This design was run with modified .lib files in place of the original ASAP7 PDK's. Gate delays, capacitances and power were changed (see the excerpt below), so these are not the results of the original ASAP7. The PDK's .lef, .gds and wire RC files are unchanged.

--- src/rtl/dmem_dma.sv ---
// Block copy / fill / checksum engine that masters the 8-bit data-memory port; build with DMA_SUM_EN for checksum mode.
// Latency: copy takes 2N+1 cycles, fill and sum take N+1 cycles, and len=0 or a reserved mode takes 1 cycle from the start edge.
// Backpressure: none; start is ignored unless idle, and memory accesses are single-cycle.
module dmem_dma #(
    parameter int AW = 8,
    parameter int DW = 8
) (
    input  logic          clk,
    input  logic          rst,
    input  logic          start,
    input  logic [1:0]    mode,
    input  logic [AW-1:0] src,
    input  logic [AW-1:0] dst,
    input  logic [AW-1:0] len,
    input  logic [DW-1:0] fill_val,
    output logic          busy,
    output logic          done,
    output logic [DW-1:0] result,
    output logic [AW-1:0] mem_a,
    output logic          mem_we,
    output logic [DW-1:0] mem_wd,
    input  logic [DW-1:0] mem_rd
);

    typedef enum logic [2:0] {
        S_IDLE, S_RD, S_WR, S_FILL, S_SUM, S_DONE
    } state_t;

    state_t        state, state_nx;
    logic [AW-1:0] i, i_inc;
    logic [AW-1:0] src_q, dst_q, len_q;
    logic [DW-1:0] fill_q, hold;
    logic          last;

    assign i_inc = i + 1'b1;
    assign last  = (i_inc == len_q);

    always_ff @(posedge clk) begin
        if (!rst) begin
            state  <= S_IDLE;
            i      <= '0;
            src_q  <= '0;
            dst_q  <= '0;
            len_q  <= '0;
            fill_q <= '0;
            hold   <= '0;
        end else begin
            state <= state_nx;
            case (state)
                S_IDLE: begin
                    if (start) begin
                        src_q  <= src;
                        dst_q  <= dst;
                        len_q  <= len;
                        fill_q <= fill_val;
                        i      <= '0;
                    end
                end
                S_RD:   hold <= mem_rd;
                S_WR, S_FILL, S_SUM: i <= i_inc;
                default: ;
            endcase
        end
    end

    always_comb begin
        state_nx = state;
        case (state)
            S_IDLE: begin
                if (start) begin
                    if (len == '0) begin
                        state_nx = S_DONE;
                    end else begin
                        case (mode)
                            2'b00:   state_nx = S_RD;
                            2'b01:   state_nx = S_FILL;
`ifdef DMA_SUM_EN
                            2'b10:   state_nx = S_SUM;
`endif
                            default: state_nx = S_DONE;
                        endcase
                    end
                end
            end
            S_RD:   state_nx = S_WR;
            S_WR:   state_nx = last ? S_DONE : S_RD;
            S_FILL: state_nx = last ? S_DONE : S_FILL;
            S_SUM:  state_nx = last ? S_DONE : S_SUM;
            S_DONE: state_nx = S_IDLE;
            default: state_nx = S_IDLE;
        endcase
    end

    // Port outputs come only from registered state so the mux ahead of memory sees no start-to-address path.
    always_comb begin
        busy   = 1'b0;
        done   = 1'b0;
        mem_a  = '0;
        mem_we = 1'b0;
        mem_wd = '0;
        case (state)
            S_RD: begin
                busy  = 1'b1;
                mem_a = src_q + i;
            end
            S_WR: begin
                busy   = 1'b1;
                mem_a  = dst_q + i;
                mem_we = 1'b1;
                mem_wd = hold;
            end
            S_FILL: begin
                busy   = 1'b1;
                mem_a  = dst_q + i;
                mem_we = 1'b1;
                mem_wd = fill_q;
            end
            S_SUM: begin
                busy  = 1'b1;
                mem_a = src_q + i;
            end
            S_DONE: done = 1'b1;
            default: ;
        endcase
    end

`ifdef DMA_SUM_EN
    logic [DW-1:0] acc;

    always_ff @(posedge clk) begin
        if (!rst) begin
            acc <= '0;
        end else if (state == S_IDLE && start) begin
            acc <= '0;
        end else if (state == S_SUM) begin
            acc <= acc + mem_rd;
        end
    end

    assign result = acc;
`else
    assign result = '0;
`endif

endmodule

--- config.mk ---
export PLATFORM = asap7
export DESIGN_NAME = dmem_dma
export DESIGN_NICKNAME = d
export VERILOG_FILES = /design/src/rtl/dmem_dma.sv
export SDC_FILE = /design/constraint.sdc
export NUM_CORES = 1
export LEC_CHECK = 0
export BC_NLDM_LIB_FILES = /design/modified/asap7sc7p5t_AO_RVT_FF_nldm_211120.lib /design/modified/asap7sc7p5t_INVBUF_RVT_FF_nldm_220122.lib /design/modified/asap7sc7p5t_OA_RVT_FF_nldm_211120.lib /design/modified/asap7sc7p5t_SIMPLE_RVT_FF_nldm_211120.lib /design/modified/asap7sc7p5t_SEQ_RVT_FF_nldm_220123.lib
export BUFFER_PORTS_ARGS = -buffer_cell BUFx4_ASAP7_75t_R
export CORE_ASPECT_RATIO = 1.4
export CORE_MARGIN = 2
export CORE_UTILIZATION = 35
export CORNER = BC
export DETAILED_ROUTE_END_ITERATION = 10
export GPL_TIMING_DRIVEN = 0
export SLEW_MARGIN = 20
export SYNTH_ARGS = -nofsm -noshare
export SYNTH_HDL_FRONTEND = slang
export SYNTH_SLANG_ARGS = --single-unit
--- constraint.sdc ---
# times in ps, capacitances in fF
create_clock -name clk -period 310 [get_ports clk]
set_clock_uncertainty 20 [all_clocks]
set_input_delay 31 -clock clk [delete_from_list [all_inputs] [get_ports clk]]
set_output_delay 31 -clock clk [all_outputs]
set_load 3 [all_outputs]
--- asap7_excerpts/config.mk ---
# From asap7/config.mk (excerpt)
# A value set with ?= is a default, which the design's own settings replace.
export DONT_USE_CELLS          = *x1p*_ASAP7* *xp*_ASAP7*
export DONT_USE_CELLS          += SDF* ICG*
export IO_PLACER_H             ?= M4
export IO_PLACER_V             ?= M5
export PLACE_DENSITY ?= 0.60
export MIN_ROUTING_LAYER       ?= M2
export MIN_CLK_ROUTING_LAYER   ?= M4
export MAX_ROUTING_LAYER       ?= M7
--- asap7_excerpts/tech.lef ---
# From asap7/lef/asap7_tech_1x_201209.lef (excerpt)
LAYER M1
  TYPE ROUTING ;
  DIRECTION VERTICAL ;
  PITCH 0.036 ;
  WIDTH 0.018 ;
END M1
LAYER M2
  TYPE ROUTING ;
  DIRECTION HORIZONTAL ;
  WIDTH 0.018 ;
  PITCH 0.045 0.036 ;
END M2
LAYER M3
  TYPE ROUTING ;
  DIRECTION VERTICAL ;
  PITCH 0.036 ;
  WIDTH 0.018 ;
END M3
LAYER M4
  TYPE ROUTING ;
  DIRECTION HORIZONTAL ;
  PITCH 0.048 ;
  WIDTH 0.024 ;
END M4
LAYER M5
  TYPE ROUTING ;
  DIRECTION VERTICAL ;
  PITCH 0.048 ;
  WIDTH 0.024 ;
END M5
LAYER M6
  TYPE ROUTING ;
  DIRECTION HORIZONTAL ;
  PITCH 0.064 ;
  WIDTH 0.032 ;
END M6
LAYER M7
  TYPE ROUTING ;
  DIRECTION VERTICAL ;
  PITCH 0.064 ;
  WIDTH 0.032 ;
  TYPE ROUTING ;
  DIRECTION VERTICAL ;
END M7
# From asap7/lef/asap7sc7p5t_28_R_1x_220121a.lef (excerpt)
SITE asap7sc7p5t
  CLASS CORE ;
  SIZE 0.054 BY 0.270 ;
END asap7sc7p5t
--- asap7_excerpts/setRC.tcl ---
# From asap7/setRC.tcl (excerpt)
# Resistance in kohm and capacitance in fF, per um of wire. Final timing uses extracted values instead.
set_layer_rc -layer M2 -resistance 4.62311E-02 -capacitance 1.84542E-01
set_layer_rc -layer M3 -resistance 3.63251E-02 -capacitance 1.53955E-01
set_layer_rc -layer M4 -resistance 2.03083E-02 -capacitance 1.89434E-01
set_layer_rc -layer M5 -resistance 1.93005E-02 -capacitance 1.71593E-01
set_layer_rc -layer M6 -resistance 1.18619E-02 -capacitance 1.76146E-01
set_layer_rc -layer M7 -resistance 1.25311E-02 -capacitance 1.47030E-01
set_wire_rc -signal -resistance 3.23151E-02 -capacitance 1.73323E-01
set_wire_rc -clock -resistance 5.13971E-02 -capacitance 1.44549E-01
--- asap7_excerpts/modified/cells.lib ---
/* modified .lib: these are not the original PDK's values */
/* An excerpt, not the whole library; the values are the modified ones that the flow read. Cells:
   for some kinds of gate, the type with the most total area after synthesis of run 1. It also
   covers part of the worst setup path after synthesis of run 1. Delay tables are given for some
   arcs of that path, cut to the rows and columns near its slews and loads. Of an arc's conditions,
   only those that set its delay on the path are kept. Further tables are examples, with their first
   few index points only. All files have the units and conditions of the first. Other cells,
   attributes and tables are omitted. */
/* /design/modified/asap7sc7p5t_AO_RVT_FF_nldm_211120.lib (modified) */
library (asap7sc7p5t_AO_RVT_FF_nldm_211120) {
  delay_model : table_lookup;
  capacitive_load_unit (1,ff);
  leakage_power_unit : "1pW";
  time_unit : "1ps";
  voltage_unit : "1V";
  nom_voltage : 0.77;
  lu_table_template (delay_template_7x7_x1) {
    variable_1 : input_net_transition;
    variable_2 : total_output_net_capacitance;
  }
  cell (AO21x1_ASAP7_75t_R) {
    area : 0.08748;
    leakage_power () {
      value : 50.8494;
    }
    pin (Y) {
      direction : output;
      function : "(A1 * A2) + (B)";
      max_capacitance : 46.08;
    }
    pin (A1) {
      direction : input;
      capacitance : 0.74401;
    }
    pin (A2) {
      direction : input;
      capacitance : 0.761008;
    }
    pin (B) {
      direction : input;
      capacitance : 0.761356;
    }
  }
  cell (AO32x2_ASAP7_75t_R) {
    area : 0.13122;
    pin (Y) {
      direction : output;
      function : "(A1 * A2 * A3) + (B1 * B2)";
      max_capacitance : 92.16;
      timing () {
        related_pin : "A2";
        timing_sense : positive_unate;
        timing_type : combinational;
        when : "(A1 * A3 * B1 * !B2)";
        cell_fall (delay_template_7x7_x1) {
          index_1 ("5, 10, 20");
          index_2 ("1.44, 2.88, 5.76");
          values ( \
            "27.2589, 30.3412, 35.3085", \
            "28.5442, 31.6283, 36.6151", \
            "31.0706, 34.1591, 39.1373" \
          );
        }
      }
    }
    pin (A1) {
      direction : input;
      capacitance : 0.674306;
    }
    pin (A2) {
      direction : input;
      capacitance : 0.563453;
    }
    pin (A3) {
      direction : input;
      capacitance : 0.620658;
    }
    pin (B1) {
      direction : input;
      capacitance : 0.584831;
    }
    pin (B2) {
      direction : input;
      capacitance : 0.532357;
    }
  }
}
/* /design/modified/asap7sc7p5t_INVBUF_RVT_FF_nldm_220122.lib (modified) */
library (asap7sc7p5t_INVBUF_RVT_FF_nldm_211120) {
  lu_table_template (delay_template_7x7_x1) {
    variable_1 : input_net_transition;
    variable_2 : total_output_net_capacitance;
  }
  cell (BUFx2_ASAP7_75t_R) {
    area : 0.0729;
    leakage_power () {
      value : 78.2807;
    }
    pin (Y) {
      direction : output;
      function : "A";
      max_capacitance : 92.16;
      timing () {
        related_pin : "A";
        timing_sense : positive_unate;
        timing_type : combinational;
        cell_rise (delay_template_7x7_x1) {
          index_1 ("10, 20, 40");
          index_2 ("5.76, 11.52, 23.04");
          values ( \
            "15.797, 21.6935, 33.284", \
            "17.855, 23.7507, 35.3494", \
            "20.7409, 26.6929, 38.2967" \
          );
        }
      }
    }
    pin (A) {
      direction : input;
      capacitance : 0.779007;
    }
  }
  cell (INVx1_ASAP7_75t_R) {
    area : 0.04374;
    leakage_power () {
      value : 27.7238;
    }
    pin (Y) {
      direction : output;
      function : "!A";
      max_capacitance : 46.08;
      timing () {
        related_pin : "A";
        timing_sense : negative_unate;
        timing_type : combinational;
        cell_fall (delay_template_7x7_x1) {
          index_1 ("5, 10, 20, 40");
          index_2 ("0.72, 1.44, 2.88, 5.76");
          values ( \
            "3.52017, 4.78409, 7.29701, 12.2994", \
            "4.43282, 5.95253, 8.52727, 13.4809", \
            "5.58105, 7.62015, 10.7692, 15.9369", \
            "7.01327, 9.76253, 14.0207, 20.4374" \
          );
        }
      }
    }
    pin (A) {
      direction : input;
      capacitance : 0.799948;
    }
  }
}
/* /design/modified/asap7sc7p5t_OA_RVT_FF_nldm_211120.lib (modified) */
library (asap7sc7p5t_OA_RVT_FF_nldm_211120) {
  lu_table_template (delay_template_7x7_x1) {
    variable_1 : input_net_transition;
    variable_2 : total_output_net_capacitance;
  }
  power_lut_template (power_template_7x7_x1) {
    variable_1 : input_transition_time;
    variable_2 : total_output_net_capacitance;
  }
  cell (OA211x2_ASAP7_75t_R) {
    area : 0.11664;
    leakage_power () {
      value : 81.3038;
    }
    pin (Y) {
      direction : output;
      function : "(A1 * B * C) + (A2 * B * C)";
      max_capacitance : 92.16;
      timing () {
        related_pin : "A1";
        timing_sense : positive_unate;
        timing_type : combinational;
        cell_rise (delay_template_7x7_x1) {
          index_1 ("5, 10, 20");
          index_2 ("1.44, 2.88");
          values ( \
            "11.4218, 13.1237", \
            "12.2594, 13.9048", \
            "13.8721, 15.5575" \
          );
        }
      }
      internal_power () {
        related_pin : "C";
        when : "(!A1 * A2 * B)";
        rise_power (power_template_7x7_x1) {
          index_1 ("5, 10");
          index_2 ("1.44, 2.88, 5.76");
          values ( \
            "0.307176, 0.315206, 0.327566", \
            "0.304328, 0.312086, 0.324552" \
          );
        }
      }
    }
    pin (A1) {
      direction : input;
      capacitance : 0.551989;
    }
    pin (A2) {
      direction : input;
      capacitance : 0.581827;
    }
    pin (B) {
      direction : input;
      capacitance : 0.445757;
    }
    pin (C) {
      direction : input;
      capacitance : 0.456206;
    }
  }
}
/* /design/modified/asap7sc7p5t_SIMPLE_RVT_FF_nldm_211120.lib (modified) */
library (asap7sc7p5t_SIMPLE_RVT_FF_nldm_250407) {
  lu_table_template (delay_template_7x7) {
    variable_1 : input_net_transition;
    variable_2 : total_output_net_capacitance;
  }
  power_lut_template (power_template_7x7) {
    variable_1 : input_transition_time;
    variable_2 : total_output_net_capacitance;
  }
  cell (AND3x1_ASAP7_75t_R) {
    area : 0.08748;
    cell_leakage_power : 54.1651;
    leakage_power () {
      value : 54.1651;
    }
    pin (Y) {
      direction : output;
      function : "(A * B * C)";
      max_capacitance : 46.08;
      timing () {
        related_pin : "B";
        timing_sense : positive_unate;
        timing_type : combinational;
        cell_rise (delay_template_7x7) {
          index_1 ("10, 20, 40");
          index_2 ("1.44, 2.88, 5.76");
          values ( \
            "15.643, 19.0721, 25.2337", \
            "17.0868, 20.5228, 26.682", \
            "19.2203, 22.7348, 29.027" \
          );
        }
      }
    }
    pin (A) {
      direction : input;
      capacitance : 0.842785;
    }
    pin (B) {
      direction : input;
      capacitance : 0.790057;
    }
    pin (C) {
      direction : input;
      capacitance : 0.832588;
    }
  }
  cell (FAx1_ASAP7_75t_R) {
    area : 0.20412;
    cell_leakage_power : 85.8037;
    leakage_power () {
      value : 85.8037;
    }
    pin (CON) {
      direction : output;
      function : "(!A * !B) + (!A * !CI) + (!B * !CI)";
      max_capacitance : 46.08;
      timing () {
        related_pin : "CI";
        timing_sense : negative_unate;
        timing_type : combinational;
        when : "(!A * B)";
        cell_rise (delay_template_7x7) {
          index_1 ("10, 20, 40");
          index_2 ("1.44, 2.88, 5.76");
          values ( \
            "16.7387, 23.5255, 36.8602", \
            "19.4658, 26.2596, 39.643", \
            "24.7132, 31.911, 45.3006" \
          );
        }
      }
    }
    pin (SN) {
      direction : output;
      function : "(A * B * !CI) + (A * !B * CI) + (!A * B * CI) + (!A * !B * !CI)";
      max_capacitance : 46.08;
    }
    pin (A) {
      direction : input;
      capacitance : 1.98198;
    }
    pin (B) {
      direction : input;
      capacitance : 2.17472;
    }
    pin (CI) {
      direction : input;
      capacitance : 1.60175;
    }
  }
  cell (NAND2x1_ASAP7_75t_R) {
    area : 0.08748;
    cell_leakage_power : 74.4833;
    leakage_power () {
      value : 74.4833;
    }
    pin (Y) {
      direction : output;
      function : "(!A) + (!B)";
      max_capacitance : 46.08;
      timing () {
        related_pin : "A";
        timing_sense : negative_unate;
        timing_type : combinational;
        cell_rise (delay_template_7x7) {
          index_1 ("5, 10, 20");
          index_2 ("0.72, 1.44, 2.88");
          values ( \
            "4.80806, 6.04946, 8.46257", \
            "5.82427, 7.07308, 9.50262", \
            "7.62247, 9.10836, 11.6337" \
          );
        }
      }
      internal_power () {
        related_pin : "B";
        rise_power (power_template_7x7) {
          index_1 ("5, 10, 20");
          index_2 ("0.72, 1.44");
          values ( \
            "0.248632, 0.271836", \
            "0.226767, 0.246899", \
            "0.219037, 0.231081" \
          );
        }
      }
    }
    pin (A) {
      direction : input;
      capacitance : 1.39188;
    }
    pin (B) {
      direction : input;
      capacitance : 1.39391;
    }
  }
  cell (NOR2x1_ASAP7_75t_R) {
    area : 0.08748;
    cell_leakage_power : 38.0745;
    leakage_power () {
      value : 38.0745;
    }
    pin (Y) {
      direction : output;
      function : "(!A * !B)";
      max_capacitance : 46.08;
      timing () {
        related_pin : "A";
        timing_sense : negative_unate;
        timing_type : combinational;
        cell_rise (delay_template_7x7) {
          index_1 ("5, 10, 20");
          index_2 ("0.72, 1.44");
          values ( \
            "7.13901, 9.12662", \
            "8.42133, 10.4724", \
            "10.0734, 12.5188" \
          );
        }
      }
    }
    pin (A) {
      direction : input;
      capacitance : 1.49253;
    }
    pin (B) {
      direction : input;
      capacitance : 1.51274;
    }
  }
  cell (OR3x1_ASAP7_75t_R) {
    area : 0.08748;
    pin (Y) {
      direction : output;
      function : "(A) + (B) + (C)";
      max_capacitance : 46.08;
      timing () {
        related_pin : "B";
        timing_sense : positive_unate;
        timing_type : combinational;
        cell_rise (delay_template_7x7) {
          index_1 ("10, 20");
          index_2 ("0.72, 1.44");
          values ( \
            "9.42897, 11.0745", \
            "11.1285, 12.8051" \
          );
        }
      }
    }
    pin (A) {
      direction : input;
      capacitance : 0.68638;
    }
    pin (B) {
      direction : input;
      capacitance : 0.643846;
    }
    pin (C) {
      direction : input;
      capacitance : 0.678581;
    }
  }
  cell (OR4x1_ASAP7_75t_R) {
    area : 0.10206;
    cell_leakage_power : 72.3875;
    leakage_power () {
      value : 72.3875;
    }
    pin (Y) {
      direction : output;
      function : "(A) + (B) + (C) + (D)";
      max_capacitance : 46.08;
    }
    pin (A) {
      direction : input;
      capacitance : 0.689777;
    }
    pin (B) {
      direction : input;
      capacitance : 0.644327;
    }
    pin (C) {
      direction : input;
      capacitance : 0.642951;
    }
    pin (D) {
      direction : input;
      capacitance : 0.661965;
    }
  }
  cell (TIELOx1_ASAP7_75t_R) {
    area : 0.04374;
    cell_leakage_power : 0.726705;
    leakage_power () {
      value : 0.726705;
    }
    pin (L) {
      direction : output;
      function : "0";
    }
  }
  cell (XNOR2x1_ASAP7_75t_R) {
    area : 0.17496;
    pin (Y) {
      direction : output;
      function : "(A * B) + (!A * !B)";
      max_capacitance : 46.08;
      timing () {
        related_pin : "A";
        timing_sense : positive_unate;
        timing_type : combinational;
        when : "B";
        cell_fall (delay_template_7x7) {
          index_1 ("10, 20");
          index_2 ("0.72, 1.44");
          values ( \
            "14.5007, 16.0663", \
            "17.0345, 18.6793" \
          );
        }
      }
    }
    pin (A) {
      direction : input;
      capacitance : 2.43777;
    }
    pin (B) {
      direction : input;
      capacitance : 2.4639;
    }
  }
  cell (XNOR2x2_ASAP7_75t_R) {
    area : 0.16038;
    cell_leakage_power : 166.714;
    leakage_power () {
      value : 166.714;
    }
    pin (Y) {
      direction : output;
      function : "(A * B) + (!A * !B)";
      max_capacitance : 92.16;
    }
    pin (A) {
      direction : input;
      capacitance : 1.56925;
    }
    pin (B) {
      direction : input;
      capacitance : 1.47079;
    }
  }
}
/* /design/modified/asap7sc7p5t_SEQ_RVT_FF_nldm_220123.lib (modified) */
library (asap7sc7p5t_SEQ_RVT_FF_nldm_220123) {
  lu_table_template (delay_template_7x7) {
    variable_1 : input_net_transition;
    variable_2 : total_output_net_capacitance;
  }
  power_lut_template (passive_power_template_7x1) {
    variable_1 : input_transition_time;
  }
  cell (DFFHQNx1_ASAP7_75t_R) {
    area : 0.2916;
    leakage_power () {
      value : 100.968;
    }
    pin (QN) {
      direction : output;
      function : "IQN";
      max_capacitance : 46.08;
      timing () {
        related_pin : "CLK";
        timing_sense : non_unate;
        timing_type : rising_edge;
        cell_rise (delay_template_7x7) {
          index_1 ("5, 10, 20");
          index_2 ("1.44, 2.88");
          values ( \
            "26.3312, 30.1984", \
            "27.4197, 31.2913", \
            "29.2697, 33.1362" \
          );
        }
      }
    }
    pin (CLK) {
      direction : input;
      capacitance : 0.642072;
      internal_power () {
        when : "(!D * !QN)";
        fall_power (passive_power_template_7x1) {
          index_1 ("5, 10, 20");
          values ( \
            "0.905123, 0.897817, 0.891314" \
          );
        }
      }
    }
    pin (D) {
      direction : input;
      capacitance : 0.76426;
    }
    ff (IQN,IQNN) {
      clocked_on : "CLK";
      next_state : "!D";
    }
  }
}
The following results are with the modified .lib, not the original.
# After elaboration in Yosys (flattened, before gate mapping)
# Cells that the tools add are included.
# totals
word_cells	42
ramBits	0
in_bits	45
romBits	0
register_bits	51
latch_bits	0
mem_count	0
output_inout_bits	27
# classes
bitwise_logic	0
order_cmp	0
shifts	0
n_addsub	3
multipliers	0
div_mod_pow	0
reduce_logical	10
eq_ne	8
n_mux	14
# ops
cell	count
8-bit case mux with 2 select lines	3
8-bit adder	2
3-bit case mux with 5 select lines	1
3-bit 2-to-1 mux	4
8-bit by 1-bit adder with 8-bit output (second input constant)	1
8-bit equality test	1
8-bit logical NOT	1
8-bit 2-to-1 mux	1
3-bit by 2-bit equality test with 1-bit output (second input constant)	2
3-bit equality test (second input constant)	2
3-bit case mux with 2 select lines	1
1-bit 2-to-1 mux	4
2-bit AND reduction	2
2-bit OR reduction	2
4-bit OR reduction	1
3-bit by 1-bit equality test with 1-bit output (second input constant)	1
3-bit logical NOT	1
3-bit OR reduction	1
2-bit by 1-bit equality test with 1-bit output (second input constant)	1
2-bit logical NOT	1
2-bit inequality test (second input constant)	1
2-bit nonzero test	1

# Depth between registers and ports, before layout
# Gate-level depths: netlist of run 1.
# logic_depth
depth_word	5
depth_mapped	11
mapped_depth_nobuf	10

# Worst setup path after synthesis of run 1
# No wires, ideal clock.
# synth_path
kind	reg-to-output
start	register state[2]
end	output port mem_a[6]
arrival_ps	204.8
required_ps	259.0
path_stages_with_launch	12
path_slack_ps	54.2
n_path_buf	2
cell_sequence	DFFHQNx1 > BUFx6f > BUFx2 > AND3x1 > OR3x1 > INVx1 > FAx1 > INVx1 > MAJx2 > AO32x2 > XNOR2x1 > AND2x4
# synth_between
elab_chain_len	3
word_cells_on_any_way	7
classes_between	eq/ne (4); mux (1); reduce/logical (2)
# synth_rtl
item	line_no	text
start, declared	29	state_t state, state_nx;
start signal, assigned	48	state <= state_nx;
3-bit by 2-bit equality test with 1-bit output, or another cell as far along	101	case (state)
2-bit OR reduction (no line)	--	
8-bit case mux with 2 select lines *	101	
end, declared	19	output logic [AW-1:0] mem_a,
# Every way passes the cells marked *; elsewhere a longest branch is shown, timed or not.

# Worst setup path in the final report of run 1
# layout_path
start	register state[1]
end	output port mem_a[6]
# Same word-level chain as after synthesis.

# Cells and area after synthesis of run 1, for the excerpt's cell types
# synth_cell_usage
cell	count	area_um2
DFFHQNx1	51	14.872
OA211x2	56	6.532
NAND2x1	50	4.374
BUFx2	32	2.333
AO21x1	22	1.925
XNOR2x2	9	1.443
AND3x1	16	1.400
INVx1	28	1.225
NOR2x1	11	0.962
OR4x1	7	0.714
OR3x1	8	0.700
XNOR2x1	3	0.525
FAx1	1	0.204
AO32x2	1	0.131
TIELOx1	1	0.044
types not in the excerpt (26)	77	8.588
all cells	373	45.971

# Worst setup path after synthesis of run 1, arc by arc
# No wires, ideal clock.
# synth_path_start
kind	reg-to-output
launch_clk_at_ps	0.0
# synth_arcs
cell	arc	edges	input_slew_ps	fanout	output_load_fF	arc_delay_ps
DFFHQNx1	CLK -> QN	rise -> rise	0.0	1	1.80	26.2
BUFx6f	A -> Y	rise -> rise	13.9	9	10.44	13.5
BUFx2	A -> Y	rise -> rise	10.6	10	8.75	19.0
AND3x1	B -> Y	rise -> rise	21.8	3	1.87	18.3
OR3x1	B -> Y	rise -> rise	12.3	1	0.80	10.0
INVx1	A -> Y	rise -> fall	5.9	2	3.51	8.6
FAx1	CI -> CON	fall -> rise	14.0	2	2.27	21.7
INVx1	A -> Y	rise -> fall	37.0	1	1.21	8.6
MAJx2	B -> Y	fall -> fall	10.6	2	1.29	19.5
AO32x2	A2 -> Y	fall -> fall	7.5	1	2.44	30.0
XNOR2x1	A -> Y	fall -> fall	14.1	1	1.40	17.1
AND2x4	B -> Y	fall -> fall	12.3	1	3.00	12.2
# synth_capture
arrival_ps	204.8
required_ps	259.0
path_slack_ps	54.2

The following results are with the modified .lib, not the original.
==> results of run 1 <==
area by class of cell:
class / count / area (µm²) / share of cell area (%)
multi-input combinational: 254 / 27.0 / 42.8
buffer: 35 / 2.73 / 4.32
sequential: 51 / 14.9 / 23.6
clock inverter: 2 / 0.233 / 0.370
clock buffer: 6 / 0.744 / 1.18
tie: 8 / 0.350 / 0.555
inverter: 31 / 1.44 / 2.29
tap: 98 / 2.86 / 4.53
timing repair buffer: 150 / 12.9 / 20.4
report_power, final:
part	switching (µW)	total [µW]	internal, µW
registers	35.7	421	385
clock network	109	203	93.5
logic	237	566	329
total	382	1190	808
placed cells by master (no fill, tap or decap), types with 9 or more instances in the layout:
cell type / synthesis / final
BUFx2: 32 / 112
NOR2x1: 11 / 11
OA211x2: 56 / 56
AND3x1: 16 / 14
INVx1: 28 / 27
AO21x1: 22 / 22
AND2x2: 11 / 11
BUFx4: 0 / 68
NAND2x1: 50 / 50
XNOR2x2: 9 / 9
OA21x2: 24 / 24
DFFHQNx1: 51 / 50
cell families after synthesis:
logic type | after synthesis | synth area share, %
AND/OR/NAND/NOR | 119 | 23.8
AO/OA/AOI/OAI | 117 | 28.1
buffers and inverters | 67 | 9.20
flip-flops | 51 | 32.4
XOR/XNOR | 16 | 5.71
adder cells (fa/ha/maj) | 2 | 0.729
other | 1 | 0.0951
repair_timing:
action | 4_1_cts | 5_1_grt
setup buffers | 2 | 4
hold buffers | 81 | 0
hold endpoints to repair | 42 | 0
pin swaps | 3 | 5
setup endpoints to repair | 1 | 1
resized for setup | 4 | 0
layer usage:
metal / wire length [µm] / vias to the layer above
M7: 0 / -
M6: 0 / 0
M5: 45 / 0
M4: 93 / 34
M3: 589 / 181
M2: 421 / 1972
M1: - / 1596
flip-flops by register name (all words and copies together) (netlist names):
register / count
dst_q: 8
fill_q: 8
hold: 8
i: 8
len_q: 8
src_q: 8
state: 3
synthesized netlist by cell type, types with 2 or more instances:
library cell	n	area (µm²)
OA211x2	56	6.53
DFFHQNx1	51	14.9
NAND2x1	50	4.37
BUFx2	32	2.33
INVx1	28	1.22
OA21x2	24	2.45
AO21x1	22	1.92
AND3x1	16	1.40
AND2x2	11	0.962
NOR2x1	11	0.962
XNOR2x2	9	1.44
OR3x1	8	0.700
OR4x1	7	0.714
OR2x2	6	0.525
AOI21x1	5	0.583
OAI21x1	3	0.350
XNOR2x1	3	0.525
XOR2x2	3	0.481
AND4x1	2	0.204
BUFx3	2	0.175
BUFx6f	2	0.292
INVx2	2	0.117
NOR3x1	2	0.321
how the worst max path moves through the flow:
stage / startpoint / endpoint / slack (ps) / cells past startpoint
after CTS: state[1] / mem_a[6] / 1 / 11
final: state[1] / mem_a[6] / 10 / 12
after floorplan: state[2] / mem_a[6] / 54 / 11
after detailed placement: state[2] / mem_a[6] / 29 / 12
after global placement: state[2] / mem_a[6] / 32 / 12
after global routing: state[1] / mem_a[6] / 0.2 / 12
stage by stage:
| stage | hold WS (ps) | utilization (%) |
|---|---|---|
| floorplan | 16.0 | - |
| global placement | 16.6 | 43.7 |
| detailed placement | 16.5 | 43.7 |
| CTS | 1.50 | 49.3 |
| global route | 1.03 | 49.6 |
| finish | 1.30 | 49.6 |
critical path, cell delays in order, from the launching register on:
cell and delay, ps:
DFFHQNx2 40, INVx4 7, BUFx6f 11, AND3x4 16, OR3x1 11, INVx2 6, FAx1 20, INVx1 7
MAJx2 18, AO32x2 31, XNOR2x1 17, AND2x4 11, BUFx4 14
==> results.py, run 1 <==
metrics = {
    "sta": {
        "rsz0062_at_grt": "no",
        "relSlewSlack_pct": 83.1,
        "setup_viol": 0,
        "final.period_utilization_pct": 96.7,
        "timing.final.crit_period_ps": 300,
        "finalHoldViolCount": 0,
        "tightest_slew_ps": 54.2,
        "fmax_ghz": 3.34,
        "fin_ws_ps": 10.2,
        "tns_ps": 0,
        "report.final.slew_viol_count": 0,
    },
    "routing": {
        "vias_per_cell": 5.96,
        "wirelength_um": 1150,
        "drtPass1Iterations": 4,
        "wl_per_cell_um": 1.81,
        "drtIter0Drc": 94,
        "via_count": 3783,
        "drtAntennaViolNets": 0,
        "drc": 0,
    },
    "grt": {
        "top_usage_layer": "M3",
        "grt_util_m4_pct": 2.24,
        "grt_first_pass_wirelength_um": 1790,
        "grt.m2_usage_pct": 10.6,
        "m3_usage_pct": 12.7,
        "grt_max_degree": 19,
        "grt_use_total_pct": 5.71,
        "grt_overflow": 0,
        "grt_pass1_vias": 3605,
    },
    "yosys": {
        "seq_area_frac_synth_pct": 32.4,
        "synth-seq-cells": 51,
        "syn_inst": 373,
        "synth_ff_type": "DFFHQNx1",
        "synthArstFlopShare_pct": 0,
        "ys_warn_count": 1,
        "syn_area_um2": 46.0,
        "syn_area_per_cell_um2": 0.123,
        "ys_types": 41,
    },
    "placement": {
        "dpl_cell_area_um2": 55.6,
        "place_ws_ps": 29.4,
        "dp_hpwl_um": 897,
        "placedCellCount": 541,
        "port_buffers": 63,
        "gp_congestion": 0.546,
    },
    "critical_path": {
        "r2r_end": "state[1]",
        "crit_required_ps": 259,
        "arrival_ps": 249,
        "reg2regPathDepth": 8,
        "regToRegSetupSlack_ps": 103,
        "cp-start-kind": "flip-flop",
        "crit_path_end_kind": "output pin",
        "r2r-start": "i[0]",
        "crit_type": "flip-flop to output pin",
        "path_max_fanout": 8,
    },
    "floorplanning": {
        "core_area_um2": 127,
        "row_count": 49,
        "die_x_um": 13.7,
        "dieArea_um2": 240,
        "start_util_pct": 36.2,
        "ioPinCount": 72,
        "dieHeight_um": 17.6,
    },
    "hold_path": {
        "min_path_cells": 4,
        "hold_class": "input port to flip-flop",
        "hold_end": "state[0]",
        "hold_start": "start",
    },
    "clocking": {
        "clock-sinks": 51,
        "cts_tree": "built",
        "cts_buffers": 5,
        "clk_latency_ps": 37,
        "clockRootBuffer": "BUFx4",
        "cts.htree.levels": 2,
        "clk_path_buf_depth": 2,
        "clkTransAtPathRegs_ps": 22,
    },
    "pwr": {
        "total_power_uw": 1190,
        "power_density_nw_per_um2": 18900,
        "p_leak_uw": 0.0346,
        "ir_drop_mv": 5.52,
    },
    "cells_and_area": {
        "nets": 582,
        "filler_cell_count": 680,
        "fin_area_um2": 63.1,
        "finalNonFillerCells": 635,
        "diodes": 0,
        "drive_gt1_share_pct": 59.4,
        "area_growth_pct": 37.2,
    },
    "run": {
        "cap_violations": 0,
    },
    "outcome": {
        "status": "complete, no violations",
    },
}
Note: power is estimated with default switching activity, not from simulation.
==> run 2: changes to the inputs <==
- REMOVE_ABC_BUFFERS: not set -> 1
The following results are with the modified .lib, not the original.
==> run 2 against run 1 <==
Compared with the run above: critical path depth fell by 1; sequential share of layout area rose by 0.99 points; routed wire length fell by 6.9%; register-to-register slack got worse by 52 ps; clock-buffer cell count rose by 1; final area fell by 3.7%; global-route usage fell by 0.31 points; power fell by 1.1%; clock power barely moved; maximum frequency rose by 0.35%; via count fell by 0.48%; first-iteration DRC count rose by 16%; largest power group unchanged; highest routed layer unchanged.
==> results.py, run 2 (synthesis results as in run 1) <==
metrics = {
    "outcome": {
        "status": "complete, no violations",
    },
    "critical_path": {
        "crit_type": "flip-flop to output pin",
        "cp-start-kind": "flip-flop",
        "crit_path_end_kind": "output pin",
        "arrival_ps": 248,
        "reg2regPathDepth": 8,
        "crit_required_ps": 259,
        "path_max_fanout": 12,
    },
    "routing": {
        "vias_per_cell": 6.25,
        "wl_m4_um": 80,
        "drtAntennaViolNets": 0,
        "wl_per_cell_um": 1.78,
        "drc": 0,
        "via_count": 3765,
        "drtIter0Drc": 109,
        "wirelength_um": 1070,
        "drtPass1Iterations": 4,
        "wl_m3_um": 530,
        "drt-m2-wl_um": 417,
    },
    "clocking": {
        "cts_tree": "built",
        "clk_latency_ps": 35,
        "cts.htree.levels": 2,
        "clockRootBuffer": "BUFx4",
        "clock-sinks": 51,
        "cts_buffers": 5,
        "clkTransAtPathRegs_ps": 19,
        "clk_path_buf_depth": 2,
    },
    "placement": {
        "port_buffers": 63,
        "gp_congestion": 0.546,
        "dp_hpwl_um": 771,
        "placedCellCount": 507,
        "dpl_cell_area_um2": 53.2,
        "place_ws_ps": 13.6,
    },
    "sta": {
        "report.final.slew_viol_count": 0,
        "final.period_utilization_pct": 96.4,
        "timing.final.crit_period_ps": 299,
        "relSlewSlack_pct": 74.7,
        "finalHoldViolCount": 0,
        "rsz0062_at_grt": "no",
        "hold_ws_ps": 7.74,
        "tightest_slew_ps": 80.9,
        "fin_ws_ps": 11.3,
        "fmax_ghz": 3.35,
        "setup_viol": 0,
    },
    "floorplanning": {
        "start_util_pct": 36.2,
        "ioPinCount": 72,
        "dieArea_um2": 240,
        "core_area_um2": 127,
        "die_x_um": 13.7,
        "row_count": 49,
        "dieHeight_um": 17.6,
    },
    "cells_and_area": {
        "final_cell_mix": "BUFx2, BUFx4, OA211x2",
        "nets": 549,
        "final_util_pct": 47.7,
        "finalNonFillerCells": 602,
        "diodes": 0,
        "area_growth_pct": 32.0,
        "drive_gt1_share_pct": 56.5,
        "fin_area_um2": 60.7,
        "layout_commonest_cell": "BUFx2",
    },
    "run": {
        "cap_violations": 0,
    },
    "pwr": {
        "power_density_nw_per_um2": 19400,
        "ir_drop_mv": 4.63,
        "p_leak_uw": 0.0327,
    },
    "grt": {
        "grt_first_pass_wirelength_um": 1760,
        "grt_overflow": 0,
        "grt_max_degree": 49,
        "grt_pass1_vias": 3594,
        "grt_use_total_pct": 5.40,
    },
    "hold_path": {
        "hold_class": "input port to flip-flop",
        "min_path_cells": 5,
    },
}
## run 2: cell count changes in the layout (fill, tap and decap cells not counted), moves of 2 or more
| cell | previous run | this run |
|---|---|---|
| INVx6 | 2 | 0 |
| BUFx2 | 112 | 80 |
| AND3x1 | 14 | 16 |
| BUFx8 | 0 | 2 |
| DFFHQNx1 | 50 | 48 |
| BUFx6f | 2 | 0 |
## run 2: timing repair
| action | 4_1_cts | 5_1_grt |
|---|---|---|
| setup buffers | 6 | 1 |
| hold endpoints to repair | 40 | 1 |
| endpoints found under the setup margin | 3 | 2 |
| pin swaps | 0 | 2 |
| hold buffers | 79 | 1 |
| resized for setup | 3 | 1 |
## run 2: metal layers
metal  track usage [%]  share of wire, %  up-vias
M1                   -                 -     1531
M2                11.0                39     2044
M5                1.68               3.9        0
M6                   0                 0        0
M4                2.22               7.5       34
M3                11.3                49      156
M7                   0                 0        -
## run 2: final cells by class
cell class | instances | area (µm²)
tap | 98 | 2.86
fill | 662 | 66.5
timing repair buffer | 152 | 13.3
sequential | 51 | 14.9
clock buffer | 7 | 0.919
inverter | 31 | 1.43
tie | 8 | 0.350
multi-input combinational | 254 | 26.8
clock inverter | 1 | 0.0729
## run 2: path summary, 6_finish.rpt
path                 start        to  slack (ps)
hold reg to reg   dst_q[1]  dst_q[1]          17
setup reg to reg  state[1]      i[2]          51
setup / recovery  state[1]  mem_a[6]          11
hold / removal     mode[1]  state[2]           8
## run 2: where the power goes
group / leakage [µW] / internal, µW / switching, µW
Combinational: 0.0263 / 316 / 220
Clock: 0.000727 / 107 / 99.4
Sequential: 0.00565 / 387 / 47.7
## run 2: worst max-delay path, cell delays in order (launching register included)
cell      delay [ps]
DFFHQNx2          36
INVx4             12
AND3x1            18
OR3x1             10
INVx1             10
FAx1              21
INVx1              9
MAJx2             20
AO32x2            31
XNOR2x1           17
AND2x4            11
BUFx4             14
## run 2: stage by stage
stage	power (µW)	setup TNS, ps
after floorplan	835	0
after global placement	933	-42.1
after detailed placement	941	0
after CTS	1180	0
after global routing	1210	0
final	1180	0
==> run 3: changes to the inputs <==
- PLACE_DENSITY: not set -> 0.55
- clock period: 310 -> 325 ps (I/O delays scaled with it)
The following results are with the modified .lib, not the original.
==> run 3 against run 2 <==
Compared with the run above: final area down 0.62%; critical path depth shrank 3; register-to-register slack better by 3 ps; critical path type unchanged; critical endpoint unchanged.
==> results.py, run 3 (synthesis results as in run 1) <==
metrics = {
    "cells_and_area": {
        "diodes": 0,
        "ff_latch_area_um2": 14.9,
        "final_cell_mix": "BUFx2, BUFx4, OA211x2",
        "multi_input_area_um2": 26.8,
        "filler_cell_count": 690,
        "layout_commonest_cell": "BUFx2",
        "drive_gt1_share_pct": 55.9,
        "area_growth_pct": 31.2,
        "nets": 544,
    },
    "sta": {
        "tightest_slew_ps": 119,
        "report.final.slew_viol_count": 0,
        "timing.final.crit_period_ps": 311,
        "tns_ps": 0,
        "setup_viol": 0,
        "finalHoldViolCount": 0,
        "final.period_utilization_pct": 95.8,
        "relSlewSlack_pct": 62.8,
        "fmax_ghz": 3.21,
        "fin_ws_ps": 13.5,
        "rsz0062_at_grt": "no",
    },
    "floorplanning": {
        "die_x_um": 13.7,
        "dieHeight_um": 17.6,
        "row_count": 49,
        "start_util_pct": 36.2,
        "core_area_um2": 127,
        "dieArea_um2": 240,
        "ioPinCount": 72,
    },
    "critical_path": {
        "cp_slowest_cell": "DFFHQNx3",
        "crit_required_ps": 273,
        "critPathBufInv": 2,
        "regToRegSetupSlack_ps": 53,
        "crit_path_end_kind": "output pin",
        "crit_chain": "BUFx3 > NAND2x2 > AOI211x1 > AO221x1 > AO32x2 > XNOR2x1 > AND2x4 > BUFx4",
        "crit_path_max_incr_delay_ps": 48,
        "arrival_ps": 259,
        "crit_type": "flip-flop to output pin",
        "cp-start-kind": "flip-flop",
        "critPathTopFamily": "compound AO/OA/AOI/OAI gates",
        "path_max_fanout": 12,
    },
    "run": {
        "cap_violations": 0,
    },
    "routing": {
        "via_count": 3685,
        "drtPass1Iterations": 4,
        "drtAntennaViolNets": 0,
        "wl_m3_um": 535,
        "wl_m4_um": 101,
        "wl_per_cell_um": 1.78,
        "drt-m2-wl_um": 383,
        "drc": 0,
        "vias_per_cell": 6.17,
        "drtIter0Drc": 82,
        "wirelength_um": 1060,
    },
    "clocking": {
        "cts_buffers": 5,
        "cts_tree": "built",
        "clock-sinks": 51,
        "cts.htree.levels": 2,
        "clockRootBuffer": "BUFx4",
        "clk_latency_ps": 36,
        "clk_path_buf_depth": 2,
        "clkTransAtPathRegs_ps": 20,
    },
    "pwr": {
        "power_density_nw_per_um2": 18400,
        "power_frac_comb_pct": 45.8,
        "p_sw_share_pct": 31.8,
        "seqPwrFrac_pct": 37.4,
        "ir_drop_mv": 5.02,
        "clock_power_share_pct": 16.8,
        "p_leak_uw": 0.0325,
        "p_int_uw": 759,
        "power.switching_uw": 354,
    },
    "grt": {
        "grt_max_degree": 49,
        "grt_pass1_vias": 3582,
        "grt_first_pass_wirelength_um": 1700,
        "grt_util_m4_pct": 2.62,
        "top_usage_layer": "M3",
        "m3_usage_pct": 11.4,
        "grt_overflow": 0,
        "grt.m2_usage_pct": 9.93,
        "grt_use_total_pct": 5.30,
    },
    "hold_path": {
        "hold_class": "input port to flip-flop",
    },
    "placement": {
        "gp_congestion": 0.532,
        "port_buffers": 63,
        "dp_hpwl_um": 770,
        "place_ws_ps": 27.6,
    },
    "outcome": {
        "status": "complete, no violations",
    },
}
run 3: changes by cell type in the layout (fill, tap and decap cells not counted), sizes merged:
| cell | before | now |
|---|---|---|
| INV | 32 | 33 |
| BUF | 159 | 153 |
run 3: through the flow:
step	util [%]	area (µm²)	hold slack, ps	cells	total power [µW]
floorplan	-	43.5	11.6	344	796
global placement	41.5	52.8	16.6	505	892
detailed placement	41.9	53.3	16.5	507	900
CTS	46.6	59.2	0.00337	584	1100
global route	47.4	60.3	0.100	597	1140
finish	47.4	60.3	1.09	597	1110
run 3: layer usage:
metal	share of wire (%)	vias to the layer above
M7	0	-
M6	0	0
M5	4.0	2
M4	9.5	39
M3	50	179
M2	36	1947
M1	-	1518
run 3: final cells by class:
cell class              instances  area share [%]
flip-flops and latches         51            24.7
clock inverters                 2           0.290
well taps                      98            4.74
clock buffers                   6            1.23
tie cells                       8           0.580
repair buffers                147            21.6
multi-input cells             254            44.5
inverters                      31            2.37
run 3: worst paths after layout:
| kind | depth (start not counted) | endpoint | start |
|---|---|---|---|
| worst max register to register | 7 | i[3] | state[0] |
| worst min register to register | 2 | dst_q[0] | dst_q[0] |
| worst min-delay path | 3 | dst_q[4] | dst[4] |
| worst max-delay path | 8 | mem_a[6] | state[2] |
run 3: repair_timing:
| action | 4_1_cts | 5_1_grt |
|---|---|---|
| pin swaps | 0 | 0 |
| setup buffers | 0 | 8 |
| gates resized for setup | 2 | 1 |
| endpoints found under the setup margin | 2 | 1 |
| endpoints found under the hold margin | 40 | 5 |
| hold buffers | 69 | 5 |
run 3: power groups by stage:
| stage | combinational (µW) | clock, µW | sequential, µW |
|---|---|---|---|
| detailed placement | 468 | 0 | 432 |
| CTS | 494 | 189 | 421 |
| finish | 510 | 187 | 416 |
| floorplan | 371 | 0 | 426 |
| global route | 528 | 194 | 419 |
| global placement | 460 | 0 | 432 |
run 3: worst min-delay path: stages:
cell and delay [ps]:
BUFx2 8, BUFx4 13, OA211x2 12
